`src/rtl/blft_pkg.sv`:
```
// Shared types and defaults for the bilateral-filter input streamer.
package blft_pkg;
  typedef enum logic [1:0] {IDLE, STREAM, DRAIN, WAIT_FIN} state_t;

  localparam int IMG_W_DEF  = 256;
  localparam int IMG_H_DEF  = 256;
  localparam int ADDR_W_DEF = 16;
  localparam int DATA_W_DEF = 8;

  function automatic int n_pix(input int w, input int h);
    return w * h;
  endfunction
endpackage

```
`src/rtl/blft_skid_buf.sv`:
```
// One-entry skid register between the pixel memory read port and the in_* output registers.
// Catches the read that lands while hold is high and replays it first on release.
module blft_skid_buf
  import blft_pkg::*;
#(
  parameter int ADDR_W = ADDR_W_DEF,
  parameter int DATA_W = DATA_W_DEF
) (
  input  logic              clk,
  input  logic              rst,
  input  logic              hold,
  input  logic              rd_vld,
  input  logic [ADDR_W-1:0] rd_addr,
  input  logic [DATA_W-1:0] rd_data,
  output logic              pres_vld,
  output logic [ADDR_W-1:0] pres_addr,
  output logic [DATA_W-1:0] pres_data
);
  logic              skid_vld;
  logic [ADDR_W-1:0] skid_addr;
  logic [DATA_W-1:0] skid_data;

  // The skid entry is always older than the live read data, so it goes first.
  assign pres_vld  = !hold && (skid_vld || rd_vld);
  assign pres_addr = skid_vld ? skid_addr : rd_addr;
  assign pres_data = skid_vld ? skid_data : rd_data;

  always_ff @(posedge clk) begin
    if (!rst) begin
      skid_vld  <= 1'b0;
      skid_addr <= '0;
      skid_data <= '0;
    end else if (hold) begin
      if (rd_vld && !skid_vld) begin
        skid_vld  <= 1'b1;
        skid_addr <= rd_addr;
        skid_data <= rd_data;
      end
    end else if (skid_vld) begin
      skid_vld <= rd_vld;
      if (rd_vld) begin
        skid_addr <= rd_addr;
        skid_data <= rd_data;
      end
    end
  end
endmodule

```
`src/rtl/blft_img_streamer.sv`:
```
// Streams a raster image from a sync-read pixel memory into blft and counts its result beats.
// Optional pixel checksum on in_* beats when BLFT_STREAM_CKSUM_EN is defined.
module blft_img_streamer
  import blft_pkg::*;
#(
  parameter int IMG_W  = IMG_W_DEF,
  parameter int IMG_H  = IMG_H_DEF,
  parameter int ADDR_W = ADDR_W_DEF,
  parameter int DATA_W = DATA_W_DEF
) (
  input  logic              clk,
  input  logic              rst,
  input  logic              start,
  input  logic              hold,
  output logic              busy,
  output logic              done,
  output logic              mem_re,
  output logic [ADDR_W-1:0] mem_addr,
  input  logic [DATA_W-1:0] mem_rdata,
  output logic              in_valid,
  output logic [ADDR_W-1:0] in_addr,
  output logic [DATA_W-1:0] in_data,
  input  logic              out_valid,
  input  logic              finish,
  output logic [ADDR_W:0]   out_cnt,
  output logic [15:0]       cksum
);
  // One extra bit so a full 2^ADDR_W frame still terminates.
  localparam logic [ADDR_W:0] N_PIX = (ADDR_W+1)'(n_pix(IMG_W, IMG_H));
  localparam logic [ADDR_W:0] LAST  = N_PIX - (ADDR_W+1)'(1);

  state_t            state, state_nxt;
  logic [ADDR_W:0]   issue_cnt;
  logic              fin_lat, rd_vld, done_nxt;
  logic [ADDR_W-1:0] rd_addr;
  logic              pres_vld;
  logic [ADDR_W-1:0] pres_addr;
  logic [DATA_W-1:0] pres_data;
  logic              start_ok, last_issue, last_out, fin_seen;

  assign start_ok   = (state == IDLE) && start;
  assign mem_re     = (state == STREAM) && !hold;
  assign mem_addr   = issue_cnt[ADDR_W-1:0];
  assign last_issue = mem_re && (issue_cnt == LAST);
  assign last_out   = in_valid && ({1'b0, in_addr} == LAST);
  assign fin_seen   = fin_lat || finish;

  always_comb begin
    state_nxt = state;
    done_nxt  = 1'b0;
    case (state)
      IDLE:     if (start) state_nxt = STREAM;
      STREAM:   if (last_issue) state_nxt = DRAIN;
      DRAIN:    if (last_out) state_nxt = WAIT_FIN;
      WAIT_FIN: if (fin_seen) begin
        state_nxt = IDLE;
        done_nxt  = 1'b1;
      end
      default:  state_nxt = IDLE;
    endcase
  end

  always_ff @(posedge clk) begin
    if (!rst) begin
      state     <= IDLE;
      busy      <= 1'b0;
      done      <= 1'b0;
      issue_cnt <= '0;
      fin_lat   <= 1'b0;
      rd_vld    <= 1'b0;
      rd_addr   <= '0;
      out_cnt   <= '0;
    end else begin
      state  <= state_nxt;
      done   <= done_nxt;
      rd_vld <= mem_re;
      if (start_ok)      busy <= 1'b1;
      else if (done_nxt) busy <= 1'b0;
      if (mem_re) begin
        rd_addr   <= mem_addr;
        issue_cnt <= issue_cnt + 1'b1;
      end
      if (start_ok) begin
        issue_cnt <= '0;
        fin_lat   <= 1'b0;
        out_cnt   <= '0;
      end else begin
        if (busy && finish) fin_lat <= 1'b1;
        if (busy && out_valid && (out_cnt != N_PIX)) out_cnt <= out_cnt + 1'b1;
      end
    end
  end

  blft_skid_buf #(
    .ADDR_W(ADDR_W),
    .DATA_W(DATA_W)
  ) u_skid (
    .clk      (clk),
    .rst      (rst),
    .hold     (hold),
    .rd_vld   (rd_vld),
    .rd_addr  (rd_addr),
    .rd_data  (mem_rdata),
    .pres_vld (pres_vld),
    .pres_addr(pres_addr),
    .pres_data(pres_data)
  );

  always_ff @(posedge clk) begin
    if (!rst) begin
      in_valid <= 1'b0;
      in_addr  <= '0;
      in_data  <= '0;
    end else begin
      in_valid <= pres_vld;
      if (pres_vld) begin
        in_addr <= pres_addr;
        in_data <= pres_data;
      end
    end
  end

`ifdef BLFT_STREAM_CKSUM_EN
  always_ff @(posedge clk) begin
    if (!rst)          cksum <= '0;
    else if (start_ok) cksum <= '0;
    else if (in_valid) cksum <= cksum + 16'(in_data);
  end
`else
  assign cksum = '0;
`endif
endmodule

```
`config.mk`:
```
export PLATFORM = asap7
export DESIGN_NAME = blft_img_streamer
export DESIGN_NICKNAME = d
export VERILOG_FILES = /design/src/rtl/blft_pkg.sv /design/src/rtl/blft_skid_buf.sv /design/src/rtl/blft_img_streamer.sv
export SDC_FILE = /design/constraint.sdc
export NUM_CORES = 1
export LEC_CHECK = 0
export ABC_AREA = 1
export ABC_CLOCK_PERIOD_IN_PS = 640
export BUFFER_PORTS_ARGS = -buffer_cell BUFx2_ASAP7_75t_R
export CAP_MARGIN = 20
export CORE_MARGIN = 2.5
export CORE_UTILIZATION = 63
export CORNER = TC
export CTS_CLUSTER_DIAMETER = 50
export DETAILED_ROUTE_END_ITERATION = 8
export GPL_ROUTABILITY_DRIVEN = 0
export HOLD_SLACK_MARGIN = 6.0
export PLACE_DENSITY = 0.9
export SETUP_SLACK_MARGIN = 30.0
export SLEW_MARGIN = 10
export SYNTH_ARGS = -nofsm -noshare
export SYNTH_HDL_FRONTEND = slang
export SYNTH_HIERARCHICAL = 1
export SYNTH_MINIMUM_KEEP_SIZE = 0
export SYNTH_SLANG_ARGS = --single-unit
```
`constraint.sdc`:
```
# times in ps, capacitances in fF
create_clock -name clk -period 640 [get_ports clk]
set_clock_uncertainty 20 [all_clocks]
set_input_delay 32 -clock clk [delete_from_list [all_inputs] [get_ports clk]]
set_output_delay 32 -clock clk [all_outputs]
set_load 5 [all_outputs]
```
==> summary.md, run 1 <==
| Metric | Value |
|---|---|
| Outcome | completed |
| DRC viols | 0 |
| M2 GRT Util | 14.89% |
| Die span in y | between 15 and 20 um |
| CP endpoint | out_cnt[1] |
| Reg power frac | a little over 50% |
| Flops & latches, synth | around 110 |
| Syn. warnings | 33 |
| Max-cap violation count | 0 |
| Initial DRT Pass Iterations | 4 |
| Final wirelength | roughly 1.6 mm |
| Reg2Reg Capture Point | out_cnt[1] |
| IO Count | slightly above 90 |
| WL/cell | slightly below 2 um |
| Crit share post-route | 63.87% |
| NetSw | ~0.14 mW |
| Flop-to-flop setup slack | approximately 230 ps |
| Final hold violation count | 0 |
| Clock sinks | 106 |
| Critical Path Start Type | flip-flop |
| Most frequent cell after synthesis | INVx1 |
| Via/cell ratio | 6.744 |
| Post-DRT Antenna Nets | 0 |
| CTS HTree Levels | 3 |
| Lkg Pwr | between 80 and 90 nW |
| Nets | between 700 and 800 |
| Worst Path Required | around 670 ps |
| Sw Ratio | roughly a third |
| Post-Syn Instances | 697 |
| Die area | 274.3 um2 |
| GR Overflow Total | 0 |
| CTS tree | done |
| Root buf cell | BUFx4 |
| Slew headroom | ~39% |
| WS Path Type | flip-flop to flip-flop |
| Share of cells above drive strength 1 | between 30% and 40% |
| Netlist cell types | 35 |
| Dpl hpwl | about 1.3 mm |
| GRT Max-Usage Layer | M2 |
| Critical path's slowest cell | INVx1 |
| Post-synth top area cell | DFFHQNx1 |
| Initial cell density of the core | between 60 and 70% |
| Slew @ Worst Pin | roughly 190 ps |
| Total number of vias | 5759 |
| Row count | 42 |
| Hold depth | 6 |
| Peak VDD IR | 1729 uV |
| Power share of the clock group | about 25% |
| Largest net degree at the start of global routing | 53 |
| Area contributors post-synth | DFFHQNx1 (37%), OA21x2 (10%), OAI21x1 (8.2%), AOI21x1 (6.5%), NOR2x1 (6.0%) |
| Overall routing resource usage | between 7 and 8% |
| Int Pwr | between 0.3 and 0.4 mW |
| Reg2reg path depth | 5 |
| Worst Path Buf+Inv | 1 |
| Achievable Freq | approximately 2.4 GHz |
| M4 Use GR | ~3% |
| Vias in the first global route | roughly 5500 |
| Fillers | about 650 |
| Crit path capture type | flip-flop |
| Maximum buffer depth of the clock tree | 2 |
| Arr. time, crit path | between 400 and 500 ps |
| HP Class | input pin to flip-flop |
| Final setup violation count | 0 |
| CP max stage delay | approximately 120 ps |
| Power density cells | roughly 4800 nW/um2 |
| TNS Setup | 0 ps |
| Synth Cell Area | roughly 84 um2 |
| Top FF cell, synth | DFFHQNx1 |
| Instance count on the critical path | 5 |
| 1st-iter DRT viols | 130 |
| Slew Limit Fails | 0 |
| Ant. Diodes | 0 |
| Top Family by Delay on Critical Path | simple AND/OR/NAND/NOR gates |
| Fin cells | ~850 |
| Combinational Power Share | 25.0% |
| Area delta synth->final | 8.864% |
| Fin worst setup slack | approximately 230 ps |
| GR Util M3 | 14.46% |
| Core area | between 100 and 150 um2 |
| First-pass GRT wire length | 2.645 mm |
| TritonCTS buffer count | 9 |
| Die width | ~17 um |
| Crit path max fanout | 20 |
| Commonest cells in the netlist | INVx1 (115), DFFHQNx1 (106), OA21x2 (83), OAI21x1 (59), NOR2x1 (58) |
| FFs w/ async S/R, synth | 0% |
| RSZ-0062 raised after global routing | no |
| Place WS | roughly 180 ps |
| Yosys top cell area share | 36.70% |
| Seq/Total Area, Yosys | 36.70% |
| Port bufs | between 70 and 80 |
| Launch point of the worst reg-to-reg path | state[1] |
| Placed insts | approximately 800 |
| Synth Area per Inst | between 0.1 and 0.15 um2 |
| Period minus WS final | 408.8 ps |
| Critical Path Start | state[1] |
| Cells along the critical path | AND3x1 -> NOR2x1 -> INVx1 -> OR3x1 -> AOI21x1 |
| Clock Pin Slew Worst Setup and Hold Paths | 31 ps |
| Clock latency on the worst-skew pair | between 60 and 70 ps |
==> registers in the layout, summed over array words and instances, names as in the netlist <==
name and count:
busy 1, done 1, fin_lat 1, in_addr 16, in_data 8, in_valid 1, issue_cnt 17, out_cnt 17
rd_addr 16, rd_vld 1, state 2, u_skid/skid_addr 16, u_skid/skid_data 8, u_skid/skid_vld 1
==> how the worst min path moves through the flow <==
stage,startpoint,end,slack [ps]
after floorplan,mem_rdata[0],u_skid/skid_data[0],15
after global placement,mem_rdata[3],u_skid/skid_data[3],35
after detailed placement,mem_rdata[3],u_skid/skid_data[3],36
after CTS,mem_rdata[3],u_skid/skid_data[3],7
after global routing,mem_rdata[5],u_skid/skid_data[5],8
final,mem_rdata[3],u_skid/skid_data[3],10
==> placed cells by master, fill, tap and decap left out, types with 3 or more instances in the layout <==
master	Yosys	final
NAND2x2	8	8
OA21x2	83	83
AND2x2	8	8
INVx5	1	3
INVx1	115	115
DFFHQNx1	106	105
AO21x1	36	36
INVx2	6	6
OR3x1	4	4
BUFx6f	5	3
NAND3x1	7	7
NOR3x1	6	6
NOR2x2	8	8
NAND2x1	30	30
BUFx3	9	3
NOR2x1	58	58
AOI21x1	47	47
BUFx2	54	107
OAI21x1	59	59
BUFx4f	1	3
TIELOx1	1	16
BUFx4	0	9
AND3x1	24	24
OR4x1	4	4
==> per-layer routing <==
| layer | part of all wire, % | routed length (um) |
|---|---|---|
| M5 | 4.1 | 68 |
| M2 | 36 | 596 |
| M3 | 49 | 809 |
| M7 | 0 | 0 |
| M4 | 10 | 168 |
| M6 | 0 | 0 |
==> metrics by stage <==
step	util, %	instance area, um2	power (mW)	hold slack [ps]
3_3_place_gp	66.82	87.16	0.3372	35.10
6_report	70.29	91.68	0.4443	10.11
4_1_cts	70.29	91.68	0.4444	6.589
2_1_floorplan	-	84.87	0.3299	14.78
5_1_grt	70.29	91.68	0.4558	7.983
3_5_place_dp	67.16	87.60	0.3405	35.55
==> final cells by class <==
class | count | area [um2] | share of cell area (%)
multi-input combinational | 396 | 41.68 | 45.47
sequential | 106 | 30.92 | 33.73
timing repair buffer | 112 | 8.427 | 9.192
inverter | 124 | 5.745 | 6.266
tap | 84 | 2.449 | 2.672
clock buffer | 14 | 1.545 | 1.686
tie | 16 | 0.6998 | 0.7634
clock inverter | 2 | 0.2041 | 0.2226
==> cell families after synthesis <==
family / synth area share, %
compound gates: 29.10
xor+xnor: 0.3809
buf+inv: 13.75
flops: 36.70
other cells: 0.05194
simple gates: 20.01
==> power by group through the flow <==
stage / clock [mW] / sequential, mW / combinational [mW]
2_1_floorplan: 0 / 0.231 / 0.0986
3_3_place_gp: 0 / 0.233 / 0.104
3_5_place_dp: 0 / 0.233 / 0.107
4_1_cts: 0.109 / 0.224 / 0.111
5_1_grt: 0.114 / 0.225 / 0.116
6_report: 0.109 / 0.224 / 0.111
==> repair_timing <==
item	CTS	global route
setup buffers	0	0
resized for setup	0	0
endpoints found under the hold margin	21	0
hold buffers	32	0
==> worst reg2reg max path: cells and delay by family, from the launching register on <==
family,cells,stage delay (ps)
and+or+nand+nor,3,165
buffers and inverters,1,120
DFF,1,79
AOI/OAI and AO/OA,1,14
Note: power is estimated with default switching activity, not from simulation.
==> run 2, diff against run 1 <==
ABC_CLOCK_PERIOD_IN_PS = 350   (was 640)
CORE_UTILIZATION = 53   (was 63)
PLACE_DENSITY = 0.81   (was 0.9)
clock period = 350 ps   (was 640 ps; I/O delays follow)
==> summary.md, run 2 (synthesized netlist as in run 1, its figures left out) <==
| Metric | Value |
|---|---|
| Top Family by Delay on Critical Path | flip-flops |
| Cells along the critical path | INVx2 -> AND3x2 -> BUFx2 |
| Largest net degree at the start of global routing | 50 |
| Root buf cell | BUFx4 |
| Outcome | completed |
| Core area | roughly 150 um2 |
| Cell area after layout | about 95 um2 |
| Slew @ Worst Pin | 166.2 ps |
| Slew Limit Fails | 0 |
| Worst Path Required | around 310 ps |
| Initial cell density of the core | 55.33% |
| CTS HTree Levels | 3 |
| WS Path Type | flip-flop to output port |
| Peak VDD IR | around 2700 uV |
| Slew headroom | 48.05% |
| Final setup violation count | 0 |
| Most common cell after layout, fill and taps aside | BUFx2 |
| Instance count on the critical path | 3 |
| Final hold violation count | 0 |
| Vias in the first global route | roughly 5500 |
| Post-DRT Antenna Nets | 0 |
| Placed inst area | about 88 um2 |
| Final wirelength | between 1.5 and 2 mm |
| Overall routing resource usage | between 6 and 7% |
| Launch point of the worst reg-to-reg path | rd_vld |
| Flop-to-flop setup slack | around 54 ps |
| Die width | roughly 18 um |
| Achievable Freq | 3.282 GHz |
| Via/cell ratio | around 6.5 |
| Crit share post-route | between 80 and 90% |
| Pwr Total | 0.8481 mW |
| FF+latch area | 30.92 um2 |
| TNS Setup | 0 ps |
| Port bufs | 74 |
| Reg2reg path depth | 7 |
| Arr. time, crit path | around 270 ps |
| Worst Path Buf+Inv | 2 |
| IO Count | between 90 and 100 |
| Hold Slack | ~13 ps |
| DRC viols | 0 |
| 1st-iter DRT viols | about 120 |
| Clock sinks | between 100 and 150 |
| CTS tree | done |
| Area of the multi-input gates | between 40 and 50 um2 |
| CP max stage delay | roughly 70 ps |
| Biggest regs | issue_cnt (17), out_cnt (17) |
| Critical Path Start | state[0] |
| Period minus WS final | between 300 and 400 ps |
| Share of cells above drive strength 1 | between 30 and 40% |
| Power density cells | 8944 nW/um2 |
| TritonCTS buffer count | 9 |
| Dpl hpwl | approximately 1.2 mm |
| Fillers | 781 |
| Nets | between 800 and 900 |
| Total number of vias | a little under 6000 |
| Critical path's slowest cell | DFFHQNx1 |
| RSZ-0062 raised after global routing | no |
| Max-cap violation count | 0 |
| Row count | 45 |
| Reg2Reg Capture Point | u_skid/skid_data[7] |
| Die area | ~310 um2 |
| First-pass GRT wire length | 2.716 mm |
| Maximum buffer depth of the clock tree | 2 |
| WL/cell | 1.880 um |
| Clock Pin Slew Worst Setup and Hold Paths | about 31 ps |
| Highest-count cells in the layout ignoring fill and taps | BUFx2 (133), INVx1 (115), DFFHQNx1 (105) |
| Ant. Diodes | 0 |
| Lkg Pwr | just under 90 nW |
| HP Class | input pin to flip-flop |
| Crit path capture type | output port |
| Critical Path Start Type | flip-flop |
| Crit path max fanout | 13 |
| Die span in y | approximately 18 um |
| Area delta synth->final | 12.60% |
| Clock latency on the worst-skew pair | 68 ps |
| GR Overflow Total | 0 |
| CP endpoint | mem_re |
| Initial DRT Pass Iterations | 2 |
## run 2: cell types whose count changed in the layout (fill, tap and decap cells not counted)
cell / before / now
BUFx2: 107 / 133
BUFx3: 3 / 12
INVx5: 3 / 1
INVx6: 0 / 2
AND3x1: 24 / 23
AND3x2: 1 / 2
BUFx24: 0 / 1
BUFx4f: 3 / 2
BUFx6f: 3 / 2
INVx3: 1 / 2
## run 2: worst min-delay path by stage
stage	start	to	slack, ps	depth (start not counted)
after CTS	rst	in_valid	10	3
after global routing	mem_rdata[7]	u_skid/skid_data[7]	11	7
after global placement	mem_rdata[1]	u_skid/skid_data[1]	21	3
after floorplan	mem_rdata[0]	u_skid/skid_data[0]	0.3	2
after detailed placement	mem_rdata[2]	u_skid/skid_data[2]	21	3
final	out_valid	out_cnt[1]	13	7
## run 2: per-layer routing
layer	part of all wire, %	global-route usage [%]	vias to the layer above	routed length (um)
M2	39	15.24	3099	655
M3	46	12.52	284	779
M6	0	0	0	0
M4	11	2.643	64	178
M7	0	0	-	0
M1	-	-	2381	-
M5	4.1	2.154	0	69
## run 2: through the flow
step / setup WS (ps) / cells / util, %
detailed placement: 37.67 / 820 / 58.08
finish: 45.32 / 895 / 62.30
CTS: 44.79 / 895 / 62.30
global placement: 41.70 / 820 / 58.08
floorplan: 74.13 / 712 / -
global route: 34.30 / 895 / 62.30
## run 2: report_power, final
| group | switching [mW] | internal, mW |
|---|---|---|
| Combinational | 0.128 | 0.0827 |
| Clock | 0.124 | 0.103 |
| Sequential | 0.0134 | 0.397 |
## run 2: tightest hold or removal path, stage by stage
cell and delay [ps]:
BUFx2 15, BUFx2 18, NAND2x1 10, INVx1 11, OAI21x1 10, BUFx3 26
AOI21x1 11
## run 2: final cells by class
class                           instances  share of cell area, %
Multi-Input combinational cell        396                  43.97
Tie cell                               16                 0.7380
Clock inverter                          3                 0.3229
Tap cell                               90                  2.768
Sequential cell                       106                  32.61
Timing Repair Buffer                  147                  11.64
Clock buffer                           13                  1.891
Inverter                              124                  6.058
## run 2: repair_timing
action / CTS / global route
endpoints found under the hold margin: 46 / 0
hold buffers: 59 / 0
resized for setup: 1 / 0
endpoints found under the setup margin: 1 / 0
setup buffers: 0 / 0
